`config.mk`:
```
export PLATFORM = asap7
export DESIGN_NAME = mem_access_hs
export DESIGN_NICKNAME = d
export VERILOG_FILES = /design/src/rtl/mem_access_hs_pkg.sv /design/src/rtl/mem_access_hs_lane_align.sv /design/src/rtl/mem_access_hs.sv
export SDC_FILE = /design/constraint.sdc
export NUM_CORES = 1
export LEC_CHECK = 0
export ABC_AREA = 1
export ABC_CLOCK_PERIOD_IN_PS = 350
export BUFFER_PORTS_ARGS = -buffer_cell BUFx2_ASAP7_75t_R
export CORE_MARGIN = 1.5
export CORE_UTILIZATION = 38
export CORNER = TC
export CTS_CLUSTER_DIAMETER = 20
export DETAILED_ROUTE_END_ITERATION = 10
export SLEW_MARGIN = 20
export SYNTH_ARGS = -nofsm -noshare
export SYNTH_HDL_FRONTEND = slang
export SYNTH_SLANG_ARGS = --single-unit
```
`constraint.sdc`:
```
# times in ps, capacitances in fF
create_clock -name clk -period 350 [get_ports clk]
set_clock_uncertainty 10 [all_clocks]
set_input_delay 17.5 -clock clk [delete_from_list [all_inputs] [get_ports clk]]
set_output_delay 17.5 -clock clk [all_outputs]
set_load 2 [all_outputs]
```
`src/rtl/mem_access_hs_pkg.sv`:
```
// -----------------------------------------------------------------------------
// mem_access_hs_pkg
// Shared constants for the memory-access stage: default datapath width, the
// access-size encoding, and helpers for byte enables and alignment.
// No ports (package).
// -----------------------------------------------------------------------------
package mem_access_hs_pkg;

   localparam int XLEN_DEFAULT = 32;

   typedef enum logic [1:0] {
      BYTE  = 2'd0,
      HALF  = 2'd1,
      WORD  = 2'd2,
      DWORD = 2'd3
   } data_size_e;

   // Byte-enable pattern for an access of the given size, shifted to the byte
   // offset inside an 8-byte word. 32-bit users keep the low four bits.
   function automatic logic [7:0] byte_en(input data_size_e size, input logic [2:0] offset);
      logic [7:0] base;
      case (size)
         BYTE:    base = 8'h01;
         HALF:    base = 8'h03;
         WORD:    base = 8'h0F;
         default: base = 8'hFF;
      endcase
      return base << offset;
   endfunction

   // Natural alignment check. DWORD only exists on a 64-bit datapath, so on
   // a 32-bit datapath it always reports misaligned.
   function automatic logic is_aligned(input data_size_e size, input logic [2:0] addr_lo,
                                       input int xlen);
      logic ok;
      case (size)
         BYTE:    ok = 1'b1;
         HALF:    ok = ~addr_lo[0];
         WORD:    ok = (addr_lo[1:0] == 2'b00);
         default: ok = (xlen == 64) && (addr_lo == 3'b000);
      endcase
      return ok;
   endfunction

endpackage

```
`src/rtl/mem_access_hs_lane_align.sv`:
```
// -----------------------------------------------------------------------------
// mem_lane_align
// Purely combinational lane steering for the memory stage.
//   size, offset   : access size and byte offset inside the XLEN word
//   is_unsigned    : zero-extend loads instead of sign-extending
//   store_data     : raw store data (rs2), replicated onto the lanes
//   load_raw       : raw word returned by data memory
//   be             : byte enables for the access
//   wdata          : lane-steered store data
//   load_data      : load value shifted down and extended to XLEN
// -----------------------------------------------------------------------------
module mem_lane_align
   import mem_access_hs_pkg::*;
#(
   parameter int XLEN = XLEN_DEFAULT
) (
   input  data_size_e        size,
   input  logic              is_unsigned,
   input  logic [2:0]        offset,
   input  logic [XLEN-1:0]   store_data,
   input  logic [XLEN-1:0]   load_raw,
   output logic [XLEN/8-1:0] be,
   output logic [XLEN-1:0]   wdata,
   output logic [XLEN-1:0]   load_data
);

   logic [7:0]      be_full;
   logic [XLEN-1:0] shifted;
   logic [XLEN-1:0] mask;
   logic            sign;

   assign be_full = byte_en(size, offset);
   assign be      = be_full[XLEN/8-1:0];

   // Replicating the low bytes into every lane means the addressed lanes
   // always carry the right bytes whatever the offset.
   always_comb begin
      wdata = '0;
      for (int i = 0; i < XLEN/8; i++) begin
         case (size)
            BYTE:    wdata[i*8 +: 8] = store_data[7:0];
            HALF:    wdata[i*8 +: 8] = store_data[(i%2)*8 +: 8];
            WORD:    wdata[i*8 +: 8] = store_data[(i%4)*8 +: 8];
            default: wdata[i*8 +: 8] = store_data[i*8 +: 8];
         endcase
      end
   end

   assign shifted = load_raw >> {offset, 3'b000};

   // Extension via a keep-mask avoids zero-width replications when the
   // access is as wide as the datapath.
   always_comb begin
      mask = '0;
      sign = 1'b0;
      case (size)
         BYTE: begin
            mask[7:0] = '1;
            sign      = shifted[7];
         end
         HALF: begin
            mask[15:0] = '1;
            sign       = shifted[15];
         end
         WORD: begin
            mask[31:0] = '1;
            sign       = shifted[31];
         end
         default: begin
            mask = '1;
            sign = 1'b0;
         end
      endcase
      load_data = (shifted & mask) | ((sign & ~is_unsigned) ? ~mask : '0);
   end

endmodule

```
`src/rtl/mem_access_hs.sv`:
```
// -----------------------------------------------------------------------------
// mem_access_hs
// Memory-access pipeline stage with a request/grant data-memory handshake.
//   clk, rst_n               : clock, asynchronous active-low reset
//   valid_i, sel_rd_i, mem_re_i, mem_we_i, mem_size_i, mem_unsigned_i,
//   alu_result_i, data_i     : instruction arriving from execute
//   stall_i                  : downstream hold
//   stall_o                  : freezes upstream while an access is in flight
//   misaligned_o             : registered misaligned-access flag
//   dmem_*                   : data-memory request / response channel
//   mem_re_o, mem_we_o, sel_rd_o, alu_result_o, data_o : registered to WB
//   data_bypass_o            : forwarding value
//
// Handshake: dmem_req_o is held high with addr/be/we/wdata stable from the
// first REQ cycle until the cycle dmem_gnt_i is sampled high; that cycle
// completes the request. For loads the read data is taken in the first cycle
// dmem_rvalid_i is high at or after the grant cycle; rvalid seen while no
// load is outstanding is ignored. Upstream inputs stay frozen while stall_o=1.
//
// FSM state is visible as state_q (IDLE/REQ/WAIT/DONE).
// -----------------------------------------------------------------------------
module mem_access_hs
   import mem_access_hs_pkg::*;
#(
   parameter int XLEN       = XLEN_DEFAULT,  // 32 or 64
   parameter int ADDR_WIDTH = 12
) (
   input  logic                  clk,
   input  logic                  rst_n,
   input  logic                  valid_i,
   input  logic [4:0]            sel_rd_i,
   input  logic                  mem_re_i,
   input  logic                  mem_we_i,
   input  data_size_e            mem_size_i,
   input  logic                  mem_unsigned_i,
   input  logic [XLEN-1:0]       alu_result_i,
   input  logic [XLEN-1:0]       data_i,
   input  logic                  stall_i,
   output logic                  stall_o,
   output logic                  misaligned_o,
   output logic                  dmem_req_o,
   output logic                  dmem_we_o,
   output logic [ADDR_WIDTH-1:0] dmem_addr_o,
   output logic [XLEN/8-1:0]     dmem_be_o,
   output logic [XLEN-1:0]       dmem_wdata_o,
   input  logic                  dmem_gnt_i,
   input  logic                  dmem_rvalid_i,
   input  logic [XLEN-1:0]       dmem_rdata_i,
   output logic                  mem_re_o,
   output logic                  mem_we_o,
   output logic [4:0]            sel_rd_o,
   output logic [XLEN-1:0]       alu_result_o,
   output logic [XLEN-1:0]       data_o,
   output logic [XLEN-1:0]       data_bypass_o
);

   localparam int         OFF_W    = $clog2(XLEN/8);
   localparam logic [2:0] OFF_MASK = 3'(XLEN/8 - 1);

   localparam logic [1:0] S_IDLE = 2'd0;
   localparam logic [1:0] S_REQ  = 2'd1;
   localparam logic [1:0] S_WAIT = 2'd2;
   localparam logic [1:0] S_DONE = 2'd3;

   logic [1:0]            state_q, state_d;

   // Transaction registers captured when an access is accepted in IDLE.
   logic [ADDR_WIDTH-1:0] addr_q;
   data_size_e            size_q;
   logic                  uns_q;
   logic                  we_q;
   logic                  re_q;
   logic [XLEN/8-1:0]     be_q;
   logic [XLEN-1:0]       wdata_q;
   logic [4:0]            rd_q;
   logic [XLEN-1:0]       alu_q;
   logic [XLEN-1:0]       data_q;
   logic [XLEN-1:0]       rdata_q;

   logic                  in_idle;
   logic                  is_mem;
   logic                  aligned;
   logic                  access;
   logic                  misaligned_now;
   logic                  rdata_take;
   logic                  out_en;

   data_size_e            al_size;
   logic [2:0]            al_off;
   logic [XLEN/8-1:0]     al_be;
   logic [XLEN-1:0]       al_wdata;
   logic [XLEN-1:0]       al_load;

   assign in_idle        = (state_q == S_IDLE);
   assign is_mem         = valid_i & (mem_re_i | mem_we_i);
   assign aligned        = is_aligned(mem_size_i, alu_result_i[2:0], XLEN);
   assign access         = in_idle & is_mem & aligned;
   assign misaligned_now = is_mem & ~aligned;

   // One aligner serves both directions: in IDLE it steers the incoming
   // store, afterwards it extends the captured load word.
   assign al_size = in_idle ? mem_size_i : size_q;
   assign al_off  = in_idle ? (alu_result_i[2:0] & OFF_MASK) : (addr_q[2:0] & OFF_MASK);

   mem_lane_align #(.XLEN(XLEN)) u_align (
      .size        (al_size),
      .is_unsigned (uns_q),
      .offset      (al_off),
      .store_data  (data_i),
      .load_raw    (rdata_q),
      .be          (al_be),
      .wdata       (al_wdata),
      .load_data   (al_load)
   );

   // Read data arriving together with the grant is accepted immediately.
   assign rdata_take = dmem_rvalid_i &
                       ((state_q == S_WAIT) | ((state_q == S_REQ) & dmem_gnt_i & ~we_q));

   always_comb begin
      state_d = state_q;
      stall_o = 1'b0;
      case (state_q)
         S_IDLE: begin
            if (access) begin
               state_d = S_REQ;
               stall_o = 1'b1;
            end
         end
         S_REQ: begin
            stall_o = 1'b1;
            if (dmem_gnt_i) begin
               if (we_q || dmem_rvalid_i) state_d = S_DONE;
               else                       state_d = S_WAIT;
            end
         end
         S_WAIT: begin
            stall_o = 1'b1;
            if (dmem_rvalid_i) state_d = S_DONE;
         end
         S_DONE: begin
            if (!stall_i) state_d = S_IDLE;
         end
         default: state_d = S_IDLE;
      endcase
   end

   always_ff @(posedge clk or negedge rst_n) begin
      if (!rst_n) state_q <= S_IDLE;
      else        state_q <= state_d;
   end

   always_ff @(posedge clk or negedge rst_n) begin
      if (!rst_n) begin
         addr_q  <= '0;
         size_q  <= BYTE;
         uns_q   <= 1'b0;
         we_q    <= 1'b0;
         re_q    <= 1'b0;
         be_q    <= '0;
         wdata_q <= '0;
         rd_q    <= '0;
         alu_q   <= '0;
         data_q  <= '0;
         rdata_q <= '0;
      end else begin
         if (access) begin
            addr_q  <= alu_result_i[ADDR_WIDTH-1:0];
            size_q  <= mem_size_i;
            uns_q   <= mem_unsigned_i;
            we_q    <= mem_we_i;
            re_q    <= mem_re_i & ~mem_we_i;  // a store wins if both are set
            be_q    <= al_be;
            wdata_q <= al_wdata;
            rd_q    <= sel_rd_i;
            alu_q   <= alu_result_i;
            data_q  <= data_i;
         end
         if (rdata_take) rdata_q <= dmem_rdata_i;
      end
   end

   // Results retire from IDLE (anything that is not an accepted access) or
   // from DONE, and only while downstream is not holding.
   assign out_en = ~stall_i & ((in_idle & ~access) | (state_q == S_DONE));

   always_ff @(posedge clk or negedge rst_n) begin
      if (!rst_n) begin
         mem_re_o     <= 1'b0;
         mem_we_o     <= 1'b0;
         misaligned_o <= 1'b0;
         sel_rd_o     <= '0;
         alu_result_o <= '0;
         data_o       <= '0;
      end else if (out_en) begin
         if (state_q == S_DONE) begin
            mem_re_o     <= re_q;
            mem_we_o     <= we_q;
            misaligned_o <= 1'b0;
            sel_rd_o     <= rd_q;
            alu_result_o <= alu_q;
            data_o       <= re_q ? al_load : data_q;
         end else begin
            // A memory instruction reaching this branch is misaligned.
            mem_re_o     <= 1'b0;
            mem_we_o     <= 1'b0;
            misaligned_o <= misaligned_now;
            sel_rd_o     <= sel_rd_i;
            alu_result_o <= alu_result_i;
            data_o       <= data_i;
         end
      end
   end

   assign dmem_req_o    = (state_q == S_REQ);
   assign dmem_we_o     = dmem_req_o & we_q;
   assign dmem_addr_o   = {addr_q[ADDR_WIDTH-1:OFF_W], {OFF_W{1'b0}}};
   assign dmem_be_o     = be_q;
   assign dmem_wdata_o  = wdata_q;
   assign data_bypass_o = ((state_q == S_DONE) && re_q) ? al_load : alu_result_i;

endmodule

```
==> After elaboration in Yosys (flattened, before gate mapping) <==
Cells that the tools add are included.
{ "word_totals": {"regBits": 228, "output_inout_bits": 155} }
{ "op_classes": {"n_shift": 2, "reduce_logical": 9, "mux": 27, "eq_ne": 11, "bitwise": 25} }
{ "op_table": {"columns": ["operator", "count"], "rows": [
  ["32-bit 2-to-1 mux", 5],
  ["32-bit AND", 1],
  ["32-bit inverter", 1],
  ["32-bit OR", 1],
  ["32-bit by 5-bit >> shifter with 32-bit output", 1],
  ["8-bit 2-to-1 mux", 3],
  ["8-bit case mux with 3 select lines", 1],
  ["16-bit 2-to-1 mux", 1],
  ["8-bit case mux with 2 select lines", 1],
  ["1-bit AND", 12],
  ["2-bit 2-to-1 mux", 6],
  ["2-bit == test (second input constant)", 4],
  ["2-bit logical NOT", 4],
  ["2-bit case mux with 4 select lines", 1],
  ["8-bit by 2-bit left shift with 4-bit output", 1],
  ["1-bit inverter", 7],
  ["2-bit by 1-bit == test with 1-bit output (second input constant)", 3],
  ["1-bit case mux with 3 select lines", 2],
  ["1-bit 2-to-1 mux", 5],
  ["5-bit 2-to-1 mux", 1],
  ["2-bit by 1-bit inequality test with 1-bit output (second input constant)", 2],
  ["2-bit inequality test (second input constant)", 2],
  ["4-bit AND reduction", 1],
  ["2-bit OR reduction", 2],
  ["4 further kinds", 6]
]} }

==> Longest topological paths before layout <==
Gate-level depths: netlist of the first run.
{ "depth": {"word_depth": 10, "mapped_depth": 15} }

==> Modules after synthesis <==
A second synthesis of the first run with hierarchy kept.
{ "unflattened": {"hier_cells": 1649, "hier_area_um2": 207.561} }
{ "by_module_without_submodules": {"columns": ["module", "n_inst", "area_each_um2", "cells_per_inst"], "rows": [
  ["mem_access_hs", 1, 188.097, 1439],
  ["mem_lane_align", 1, 19.464, 210]
]} }

==> Worst setup path before layout of the first run <==
No wires, ideal clock.
{ "synth_path": {"path_type": "register -> register", "start": "reg state_q[1]", "end": "reg data_o[25]", "period_less_slack_ps": 385.7, "path_stages_with_launch": 15, "path_slack_ps": -35.7, "arrival_time_ps": 351.7, "path_cell_list": "DFFASRHQNx1 > BUFx12f > NAND2x2 > INVx3 > AOI21x1 > INVx2 > BUFx6f > AOI21x1 > OAI21x1 > NAND2x1 > OAI21x1 > BUFx6f > OAI21x1 > NAND2x1 > AOI21x1"} }
{ "synth_via": {"elab_chain_len": 10, "elab_cells_between_ends": 24, "classes_between": "eq/ne (3); shift (1); mux (7); bitwise (10); reduce/logical (3)"} }
{ "synth_lines": {"columns": ["element", "line", "source"], "rows": [
  ["start: declaration", "mem_access_hs.sv:65", "logic [1:0] state_q, state_d;"],
  ["start signal: assignment", "mem_access_hs.sv:150", "else state_q <= state_d;"],
  ["branches (longest 10 deep; another with 32-bit by 5-bit >> shifter with 32-bit output)", null, null],
  ["end signal: assignment", "mem_access_hs.sv:202", "data_o <= re_q ? al_load : data_q;"],
  ["end signal: assignment", "mem_access_hs.sv:210", "data_o <= data_i;"],
  ["end: declaration", "mem_access_hs.sv:53", "output logic [XLEN-1:0] data_o,"]
]} }
Parallel ways; which one is timed is not known.
A chain may end at the register's enable or synchronous reset.

==> Worst setup path in the final report of the first run <==
{ "layout_path": {"start": "reg state_q[0]", "end": "out data_bypass_o[19]"} }
{ "layout_via": {"elab_chain_len": 9, "elab_cells_between_ends": 18, "classes_between": "eq/ne (3); shift (1); mux (6); bitwise (4); reduce/logical (4)"} }
{ "layout_lines": {"columns": ["element", "line", "source"], "rows": [
  ["branches (longest 8 deep; another with 32-bit by 5-bit >> shifter with 32-bit output)", null, null],
  ["32-bit 2-to-1 mux *", "mem_access_hs.sv:220", "assign data_bypass_o = ((state_q == S_DONE) && re_q) ? al_load : alu_result_i;"],
  ["end: declaration", "mem_access_hs.sv:54", "output logic [XLEN-1:0] data_bypass_o"]
]} }
Every way passes the cells marked *.

==> results.md, run 1 <==
- Filler cells: between 2000 and 3000
- Crit path max fanout: 20
- Synth Register Bits: 208
- CTS tree: done
- Kind of critical path: flop to output pin
- Reg-to-reg critical path startpoint: state_q[0]
- DR vias: 16100
- Fin nets: about 2400
- Failing checks: negative setup slack
- Slew Limit Fails: 0
- DP Worst Slack: -29.3 ps
- WHS: between 1 and 1.5 ps
- Tightest Hold Check Type: primary input to flop
- M4 Track Usage GR: ~3.2%
- Critical Path AT: around 430 ps
- Max_slew headroom: 48.9%
- Clock Latency Late Sink: ~84 ps
- Post-route ant nets: 0
- Total CTS buffers: 14
- Multi-input logic area: roughly 81 µm²
- Final Hold Vio Count: 0
- Hold_sp: dmem_rdata_i[29]
- Clk slew on worst S/H paths: 17 ps
- GRT M3 Usage: a little under a quarter
- VDD IR max: approximately 6.7 mV
- Die Span X: around 25 µm
- M2 usage: between 20% and 30%
- Port bufs: 264
- Top cell type's share of synthesized area: around 44%
- Core footprint: between 400 and 500 µm²
- Max Fclk: between 2000 and 2500 MHz
- Max Root-Sink Buffers: 3
- Global placement routability congestion: between 0.5 and 0.6
- Number of global-route vias before repair: between 10000 and 15000
- Number of inserted diodes: 0
- Worst Path Required: ~320 ps
- Final setup vio count: between 80 and 90
- Die height: between 20 and 25 µm
- Pwr dens: ~21000 nW/µm²
- Area contributors post-synth: DFFASRHQNx1 (44%), AO21x1 (11%), NOR2x1 (10%)
- Distinct cells, synth: 31
- Maxcap violations: 0
- Fraction of layout cells with a size suffix above 1: between 30% and 40%
- Drt drc: 0
- Total track usage: between 10% and 20%
- Most frequent cells in the layout: BUFx2 (566), INVx1 (272), AO21x1 (215)
- Total power: approximately 5.2 mW
- Sequential cell area: just under 80 µm²
- Initial Utilization: 38.8%
- Hpwl dp: 4160 µm
- Die Footprint: slightly above 600 µm²
- Mapped cell area: between 150 and 200 µm²
- Layout area overhead: 40.9%
- Worst Setup SP: state_q[0]
- Area leader, netlist: DFFASRHQNx1
- Maximum level of the CTS H-tree: 1
- First-pass GRT wire length: between 8000 and 9000 µm
- Clock sink count: ~210
- Worst-margin pin slew: about 160 ps
- P_leak: 191 nW
- Final period utilization: 131%
- Syn avg cell area: roughly 0.13 µm²
- DR WL/cell: around 2.4 µm
- RSZ-0062 raised after global routing: yes
- Ports: between 200 and 300
- Gate Count Post-Synth: 1423
- Critical path endpoint category: output pin
- First drt pass iteration count: 4
- Routed vias/inst: 6.63
- CTS root buffer: BUFx8
- Status: finished, violations left
- Tmin final: roughly 460 ps
- Setup crit start kind: flop
- Synthesis Warnings: 1
- Fin worst setup slack: -109 ps
- Grt ovf: 0
- GRT Max-Usage Layer: M2
- Sequential-to-total area share from yosys stat: ~44%
- Site Rows: ~80
- Largest net degree at the start of global routing: 65
- Final wirelength: around 5800 µm
- Most common cell after layout, fill and taps aside: BUFx2
- Initial DRC count: 320
==> report_power, final <==
part,total [mW],switching [mW],internal (mW)
clock,0.586,0.267,0.318
combinational,3.24,1.74,1.50
sequential,1.39,0.187,1.20
==> metrics by stage <==
step | TNS (ps) | instance area, µm² | instances | utilization, %
after floorplan | -1311 | 188 | 1631 | -
after global placement | -1175 | 215 | 2047 | 46.5
after detailed placement | -1356 | 215 | 2047 | 46.5
after CTS | -3498 | 249 | 2416 | 53.9
after global routing | -5102 | 252 | 2428 | 54.6
final | -3930 | 252 | 2428 | 54.6
==> path summary, 6_finish.rpt <==
kind,to,slack (ps),cells past startpoint
max,data_bypass_o[19],-109,12
min,rdata_q[29],1,5
max reg2reg,data_o[21],-22,12
min reg2reg,misaligned_o,48,1
max in group asynchronous,sel_rd_o[2],176,6
min in group asynchronous,dmem_wdata_o[16],11,5
==> worst max-delay path: stages (launching register included) <==
cell and delay (ps):
DFFASRHQNx1 69, NAND2x2 32, NOR2x1 23, NOR2x1 26
NOR2x1 21, OAI21x1 21, AOI21x1 15, OAI21x1 20
BUFx10 34, OAI21x1 16, NAND2x1 21, OAI21x1 17
BUFx2 26
==> cells by family (layout without fill, tap and decap cells) <==
| kind of cell | after synthesis | after routing | synth area share [%] |
|---|---|---|---|
| compound gates | 454 | 454 | 26.1 |
| buf+inv | 393 | 1032 | 11.8 |
| flops | 208 | 208 | 44.0 |
| other cells | 2 | 210 | 0.0488 |
| simple gates | 366 | 366 | 18.0 |
==> cell usage after synthesis <==
master,number
AOI22x1,14
NOR2x2,2
AND2x2,6
AND3x1,14
NAND2x2,1
OAI22x1,1
BUFx12f,1
DFFASRHQNx1,208
AOI211x1,1
AO21x1,216
NAND2x1,116
BUFx6f,5
BUFx4,1
OA21x2,61
INVx3,1
AO22x1,8
AOI21x1,36
OA22x2,2
AO221x1,13
INVx2,3
OAI21x1,69
BUFx3,2
TIELOx1,1
OA211x2,33
OR3x1,16
BUFx2,102
INVx1,278
NOR2x1,209
OR4x1,1
TIEHIx1,1
NAND3x1,1
==> metal layers <==
metal  wire length (µm)  part of all wire (%)
M2                 2050                    35
M3                 2860                    49
M4                  655                    11
M5                  255                   4.4
M6                    0                     0
M7                    0                     0
==> flip-flops by register name, summed over array words and instances, names as in the netlist, 11 cells and up <==
signal and count:
alu_result_o 32, data_o 32, dmem_wdata_o 32, rdata_q 32, data_q 24, alu_q 21, addr_q 11
==> repair_timing <==
item                       CTS  global route
pin swaps                    8            11
setup endpoints to repair  111           138
hold buffers               313             0
gates cloned                 8             7
gates resized for setup     62            59
setup buffers               24             7
hold endpoints to repair   406             0
==> final cells by class <==
| class | instances | area share, % |
|---|---|---|
| clock inverter | 5 | 0.156 |
| tap | 158 | 1.83 |
| clock buffer | 19 | 2.06 |
| tie | 210 | 3.64 |
| sequential | 208 | 31.2 |
| timing repair buffer | 726 | 24.2 |
| inverter | 282 | 4.97 |
| multi-input combinational | 820 | 31.9 |
Note: power is estimated with default switching activity, not from simulation.
==> inputs of run 2 (changes only) <==
- SYNTH_HIERARCHICAL: not set -> 1
- SYNTH_MINIMUM_KEEP_SIZE: not set -> 0
==> run 2 against run 1 <==
  * The run still ends with negative setup slack unresolved
  * Flip-flop and latch count up 8
  * Fmax shrank 9.2%
  * Clock power up 2%
  * Worst setup slack worse by 46 ps
  * First-iteration DRC count up 28%
  * Count of clock-buffer cells in the layout is 1 higher
  * Design area is 10% higher
==> results.md, run 2 <==
- Critical path endpoint category: output pin
- CP peak stage delay: about 72 ps
- Reg-to-reg critical path startpoint: state_q[0]
- Commonest cells in the netlist: INVx1 (293), NOR2x1 (249), DFFASRHQNx1 (216)
- Total power: approximately 5.7 mW
- Asr flop ratio synth: between 90% and 100%
- DR vias: ~17000
- Distinct cells, synth: 33
- Largest net degree at the start of global routing: just under 100
- Combinational fraction of design power: about 65%
- Core footprint: roughly 540 µm²
- Routed vias/inst: roughly 6.5
- Worst-margin pin slew: 287 ps
- Site Rows: 86
- Post-route ant nets: 0
- Final setup vio count: 64
- Tmin final: 505 ps
- Pwr dens: 20400 nW/µm²
- Sequential-to-total area share from yosys stat: around two fifths
- M2 wire length: around 2300 µm
- WL M3: roughly 3100 µm
- DR WL/cell: roughly 2.4 µm
- Most frequent cells in the layout: BUFx2 (615), INVx1 (274), NOR2x1 (246)
- Max Root-Sink Buffers: 3
- Clock sink count: 216
- Final wirelength: 6300 µm
- First drt pass iteration count: 4
- Clock Latency Late Sink: between 80 and 90 ps
- M4 routed WL: slightly above 600 µm
- First-pass GRT wire length: 9240 µm
- Synth Register Bits: around 220
- Status: finished, violations left
- Sw Ratio: between 40% and 50%
- Setup crit start kind: flop
- Hold_sp: dmem_rdata_i[16]
- Critical Path AT: approximately 480 ps
- Ports: ~270
- Number of inserted diodes: 0
- Total track usage: 10.6%
- Area leader, netlist: DFFASRHQNx1
- Synthesis Warnings: 33
- Most frequent cell after synthesis: INVx1
- Max Fclk: around 2000 MHz
- CP Cell Sequence: NAND2x2 -> NOR2x1 -> AO21x2 -> BUFx6f -> NAND2x1 -> AO21x1 -> AOI21x1 -> OAI21x1 -> BUFx10 -> OAI21x1 -> AND3x1 -> AO21x1 -> BUFx3
- Worst Setup SP: state_q[0]
- Drt drc: 0
- Top cell type's share of synthesized area: around 40%
- Final period utilization: 144%
- P_leak: approximately 200 nW
- Fraction of layout cells with a size suffix above 1: between 30% and 40%
- Initial DRC count: about 410
- Gate Count Post-Synth: around 1600
- Kind of critical path: flop to output pin
- Slew Limit Fails: 0
- Most common cell after layout, fill and taps aside: BUFx2
- Pint: a little over 3 mW
- Mapped cell area: approximately 210 µm²
- Port bufs: ~260
- Layout area overhead: 33.8%
- Placed Instance Area: roughly 240 µm²
- RSZ-0062 raised after global routing: yes
- Die height: 26.4 µm
- Die Span X: 26.4 µm
- Area contributors post-synth: DFFASRHQNx1 (39%), OAI21x1 (11%), NOR2x1 (10%)
- Syn avg cell area: around 0.13 µm²
- Max_slew headroom: between 10 and 15%
- Total CTS buffers: 15
- Hpwl dp: around 4600 µm
- VDD IR max: just under 9 mV
- Global placement routability congestion: just under 0.6
- Seq pwr share: between 20% and 30%
- Clk network pwr share: 10.5%
- Grt ovf: 0
- Clk slew on worst S/H paths: approximately 22 ps
- Crit path max fanout: 19
- Final Cell Area: 278 µm²
- Tightest Hold Check Type: primary input to flop
- Fin worst setup slack: -155 ps
- Top_reg_cell synth: DFFASRHQNx1
- Worst Path Required: about 320 ps
- CTS root buffer: BUFx8
- Initial Utilization: approximately two fifths
- Final Hold Vio Count: 0
- Maxcap violations: 0
- Number of global-route vias before repair: around 16000
- Maximum level of the CTS H-tree: 1
- Slowest stage cell, crit path: DFFASRHQNx1
- Die Footprint: 695 µm²
- Fin nets: 2609
- Failing checks: negative setup slack
- CTS tree: done
- Sw power: 2.58 mW
## run 2: cell count changes in the layout (fill, tap and decap cells not counted), sizes merged, moves of 16 or more
| cell | previous run | this run |
|---|---|---|
| OA21 | 61 | 15 |
| NAND3 | 1 | 74 |
| NAND2 | 117 | 139 |
| AND2 | 6 | 38 |
| OA211 | 33 | 2 |
| OAI21 | 69 | 198 |
| AOI21 | 36 | 4 |
| NOR2 | 211 | 252 |
| OR2 | 0 | 16 |
| BUF | 745 | 763 |
| AND3 | 14 | 33 |
## run 2: timing repair
action                                 CTS  global route
endpoints found under the hold margin  339             0
gates cloned                             0             3
setup endpoints to repair               65            87
hold buffers                           372             0
pin swaps                               15            13
setup buffers                           12            13
## run 2: stage by stage
stage          setup TNS, ps  hold WS [ps]  util (%)  cells  setup slack, ps
3_5_place_dp           -4079          16.7      44.2   2252            -77.7
4_1_cts                -6340        0.0605      50.7   2661             -151
6_report               -6898          1.33      51.3   2677             -155
2_1_floorplan          -4078         -13.7         -   1870            -93.9
3_3_place_gp           -3590          15.3      44.2   2252            -68.0
5_1_grt                -7932         0.121      51.3   2677             -171
## run 2: area by class of cell
cell class              count  area (µm²)
clock buffers              20        5.04
multi-input cells        1001         102
inverters                 297        13.4
clock inverters             5       0.714
repair buffers            743        60.0
fillers                  3025         264
flip-flops and latches    216        81.9
tie cells                 223        9.75
well taps                 172        5.02
## run 2: power groups by stage
stage / combinational, mW / sequential, mW / clock, mW
after global placement: 3.24 / 1.43 / 0
after detailed placement: 3.25 / 1.43 / 0
after floorplan: 2.62 / 1.41 / 0
final: 3.66 / 1.41 / 0.595
after CTS: 3.55 / 1.41 / 0.598
after global routing: 3.83 / 1.43 / 0.623
## run 2: final timing paths
path,end,slack [ps],depth (start not counted)
min,rdata_q[16],1,7
max in group asynchronous,alu_q[24],187,6
max reg2reg,data_o[30],-83,19
max,data_bypass_o[19],-155,13
min reg2reg,data_o[7],54,3
min in group asynchronous,dmem_wdata_o[18],24,6
## run 2: routing by layer
metal  vias to the layer above  part of all wire (%)  global-route usage (%)
M4                         200                   9.9                    2.51
M6                           0                     0                       0
M2                        9616                    36                    23.7
M5                           0                   4.5                    2.85
M1                        6588                     -                       -
M3                        1053                    50                    22.2
M7                           -                     0                       0
## run 2: critical path, delay by kind of cell (launching register included)
kind / cells / cell delay [ps]
flops: 1 / 72
simple gates: 4 / 87
compound gates: 6 / 143
buf+inv: 3 / 82
## run 2: logic make-up (layout without fill, tap and decap cells)
family,Yosys count,count (layout),share of synthesized area (%)
XOR/XNOR,1,1,0.0773
AO/OA/AOI/OAI,446,446,22.3
buffers and inverters,430,1065,12.0
AND/OR/NAND/NOR,554,554,26.1
other,2,223,0.0421
flip-flops,216,216,39.4
==> inputs of run 3 (changes only) <==
- TNS_END_PERCENT: not set -> 10
==> run 3 against run 2 <==
  * The run still ends with negative setup slack unresolved
  * Design area shrank 1.0%
  * Register-to-register slack lost 8 ps
  * Fmax grew 0.17%
  * Worst hold slack gained 2.2 ps
  * Critical path type unchanged
  * Largest power group unchanged
==> results.md, run 3 (synthesis results as in run 2) <==
- Post-route ant nets: 0
- Die Span X: around 26 µm
- Most frequent cells in the layout: BUFx2 (628), INVx1 (288), NOR2x1 (247)
- Most common cell after layout, fill and taps aside: BUFx2
- Failing checks: negative setup slack
- WHS: 3.58 ps
- Die height: 26.4 µm
- Setup crit start kind: flop
- Slew Limit Fails: 0
- Routed vias/inst: between 6 and 7
- Final period utilization: 144%
- Drt drc: 0
- Max Fclk: a little under 2000 MHz
- Number of global-route vias before repair: ~16000
- Port bufs: between 200 and 300
- Worst Setup SP: state_q[1]
- Sequential cell area: 81.9 µm²
- Hpwl dp: 4540 µm
- Die Footprint: roughly 700 µm²
- Pwr dens: about 20000 nW/µm²
- DR vias: 17300
- Site Rows: 86
- Tmin final: 504 ps
- Clock sink count: ~220
- Final Hold Vio Count: 0
- CTS root buffer: BUFx8
- Layout area overhead: 32.4%
- First-pass GRT wire length: roughly 9000 µm
- Ports: between 200 and 300
- Worst Path Required: about 320 ps
- Multi-input logic area: ~100 µm²
- Core footprint: about 540 µm²
- Final wirelength: between 6000 and 7000 µm
- Fin worst setup slack: -154 ps
- Clk slew on worst S/H paths: between 15 and 20 ps
- Kind of critical path: flop to output pin
- Clock Latency Late Sink: 84 ps
- Maxcap violations: 0
- First drt pass iteration count: 4
- Fraction of layout cells with a size suffix above 1: 35.0%
- DP Worst Slack: -84.3 ps
- Grt ovf: 0
- Critical Path AT: approximately 480 ps
- Fin nets: between 2000 and 3000
- VDD IR max: 12.3 mV
- DR WL/cell: 2.33 µm
- Worst-margin pin slew: about 180 ps
- Tightest Hold Check Type: primary input to async pin
- P_leak: about 190 nW
- Maximum level of the CTS H-tree: 1
- CTS tree: done
- Max Root-Sink Buffers: 3
- Total CTS buffers: 14
- Initial Utilization: a little under two fifths
- Number of inserted diodes: 0
- Crit path max fanout: 6
- TNS Setup: -6695 ps
- Global placement routability congestion: about 0.59
- Status: finished, violations left
- Initial DRC count: ~330
- Reg-to-reg critical path startpoint: state_q[1]
- RSZ-0062 raised after global routing: yes
- Filler cells: ~2900
- Total track usage: between 10% and 20%
- Final setup vio count: 73
- Largest net degree at the start of global routing: 110
- Critical path endpoint category: output pin
- Max_slew headroom: a little over two fifths
[run 3: changes by cell type in the layout (fill, tap and decap cells not counted), moves of 3 or more]
cell     previous run  this run
AND2x4              7         0
INVx3               5         1
BUFx3              89        64
INVx2              18         6
BUFx12f             5         1
BUFx2             615       628
BUFx6f             28        31
AND2x2             31        38
AND3x2             15         8
AND3x1             18        25
INVx1             274       288
[run 3: final cells by class]
type	count	share of cell area (%)
clock inverter	1	0.0318
tie	223	3.55
tap	172	1.83
sequential	216	29.8
timing repair buffer	730	21.2
multi-input combinational	1001	36.9
inverter	297	4.80
clock buffer	21	1.90
[run 3: worst paths after layout]
| kind | slack (ps) | to | cells past startpoint |
|---|---|---|---|
| min | 4 | addr_q[6] | 6 |
| min in group clk | 4 | rdata_q[9] | 7 |
| max | -154 | data_bypass_o[30] | 15 |
| max reg2reg | -91 | data_o[13] | 17 |
| min reg2reg | 56 | alu_result_o[6] | 3 |
| max in group asynchronous | 215 | dmem_wdata_o[26] | 8 |
[run 3: report_power, final]
part	leakage (nW)	internal, mW	switching (mW)
Sequential	36.7	1.23	0.181
Combinational	147	1.49	2.08
Clock	8.05	0.309	0.263
Total	192	3.03	2.52
[run 3: critical path: stages, from the launching register on]
cell         delay, ps
DFFASRHQNx1         71
NAND2x2             30
BUFx6f              24
AO21x2              31
NOR2x2              14
INVx1               14
NOR2x1              13
AOI21x1             18
OAI21x1             13
OAI21x1             27
BUFx6f              28
OAI21x1             14
BUFx3               23
AND3x1              21
AO21x1              25
BUFx2               22
[run 3: layer usage]
| metal | up-vias | GRT usage [%] | routed length (µm) |
|---|---|---|---|
| M2 | 9505 | 24.1 | 2310 |
| M5 | 0 | 2.81 | 268 |
| M3 | 1040 | 21.4 | 3040 |
| M7 | - | 0 | 0 |
| M1 | 6557 | - | - |
| M6 | 0 | 0 | 0 |
| M4 | 201 | 2.54 | 581 |
[run 3: through the flow]
stage	cells	utilization, %	total power, mW	cell area [µm²]
global placement	2255	44.2	4.69	240
finish	2661	50.7	5.56	275
global route	2661	50.7	5.77	275
CTS	2653	50.4	5.52	273
floorplan	1870	-	4.01	217
detailed placement	2255	44.2	4.71	240
[run 3: repair_timing]
action	4_1_cts	5_1_grt
cloned	1	0
hold endpoints to repair	398	7
resized for setup	25	23
setup buffers	1	5
pin swaps	8	13
hold buffers	374	1
setup endpoints to repair	66	67
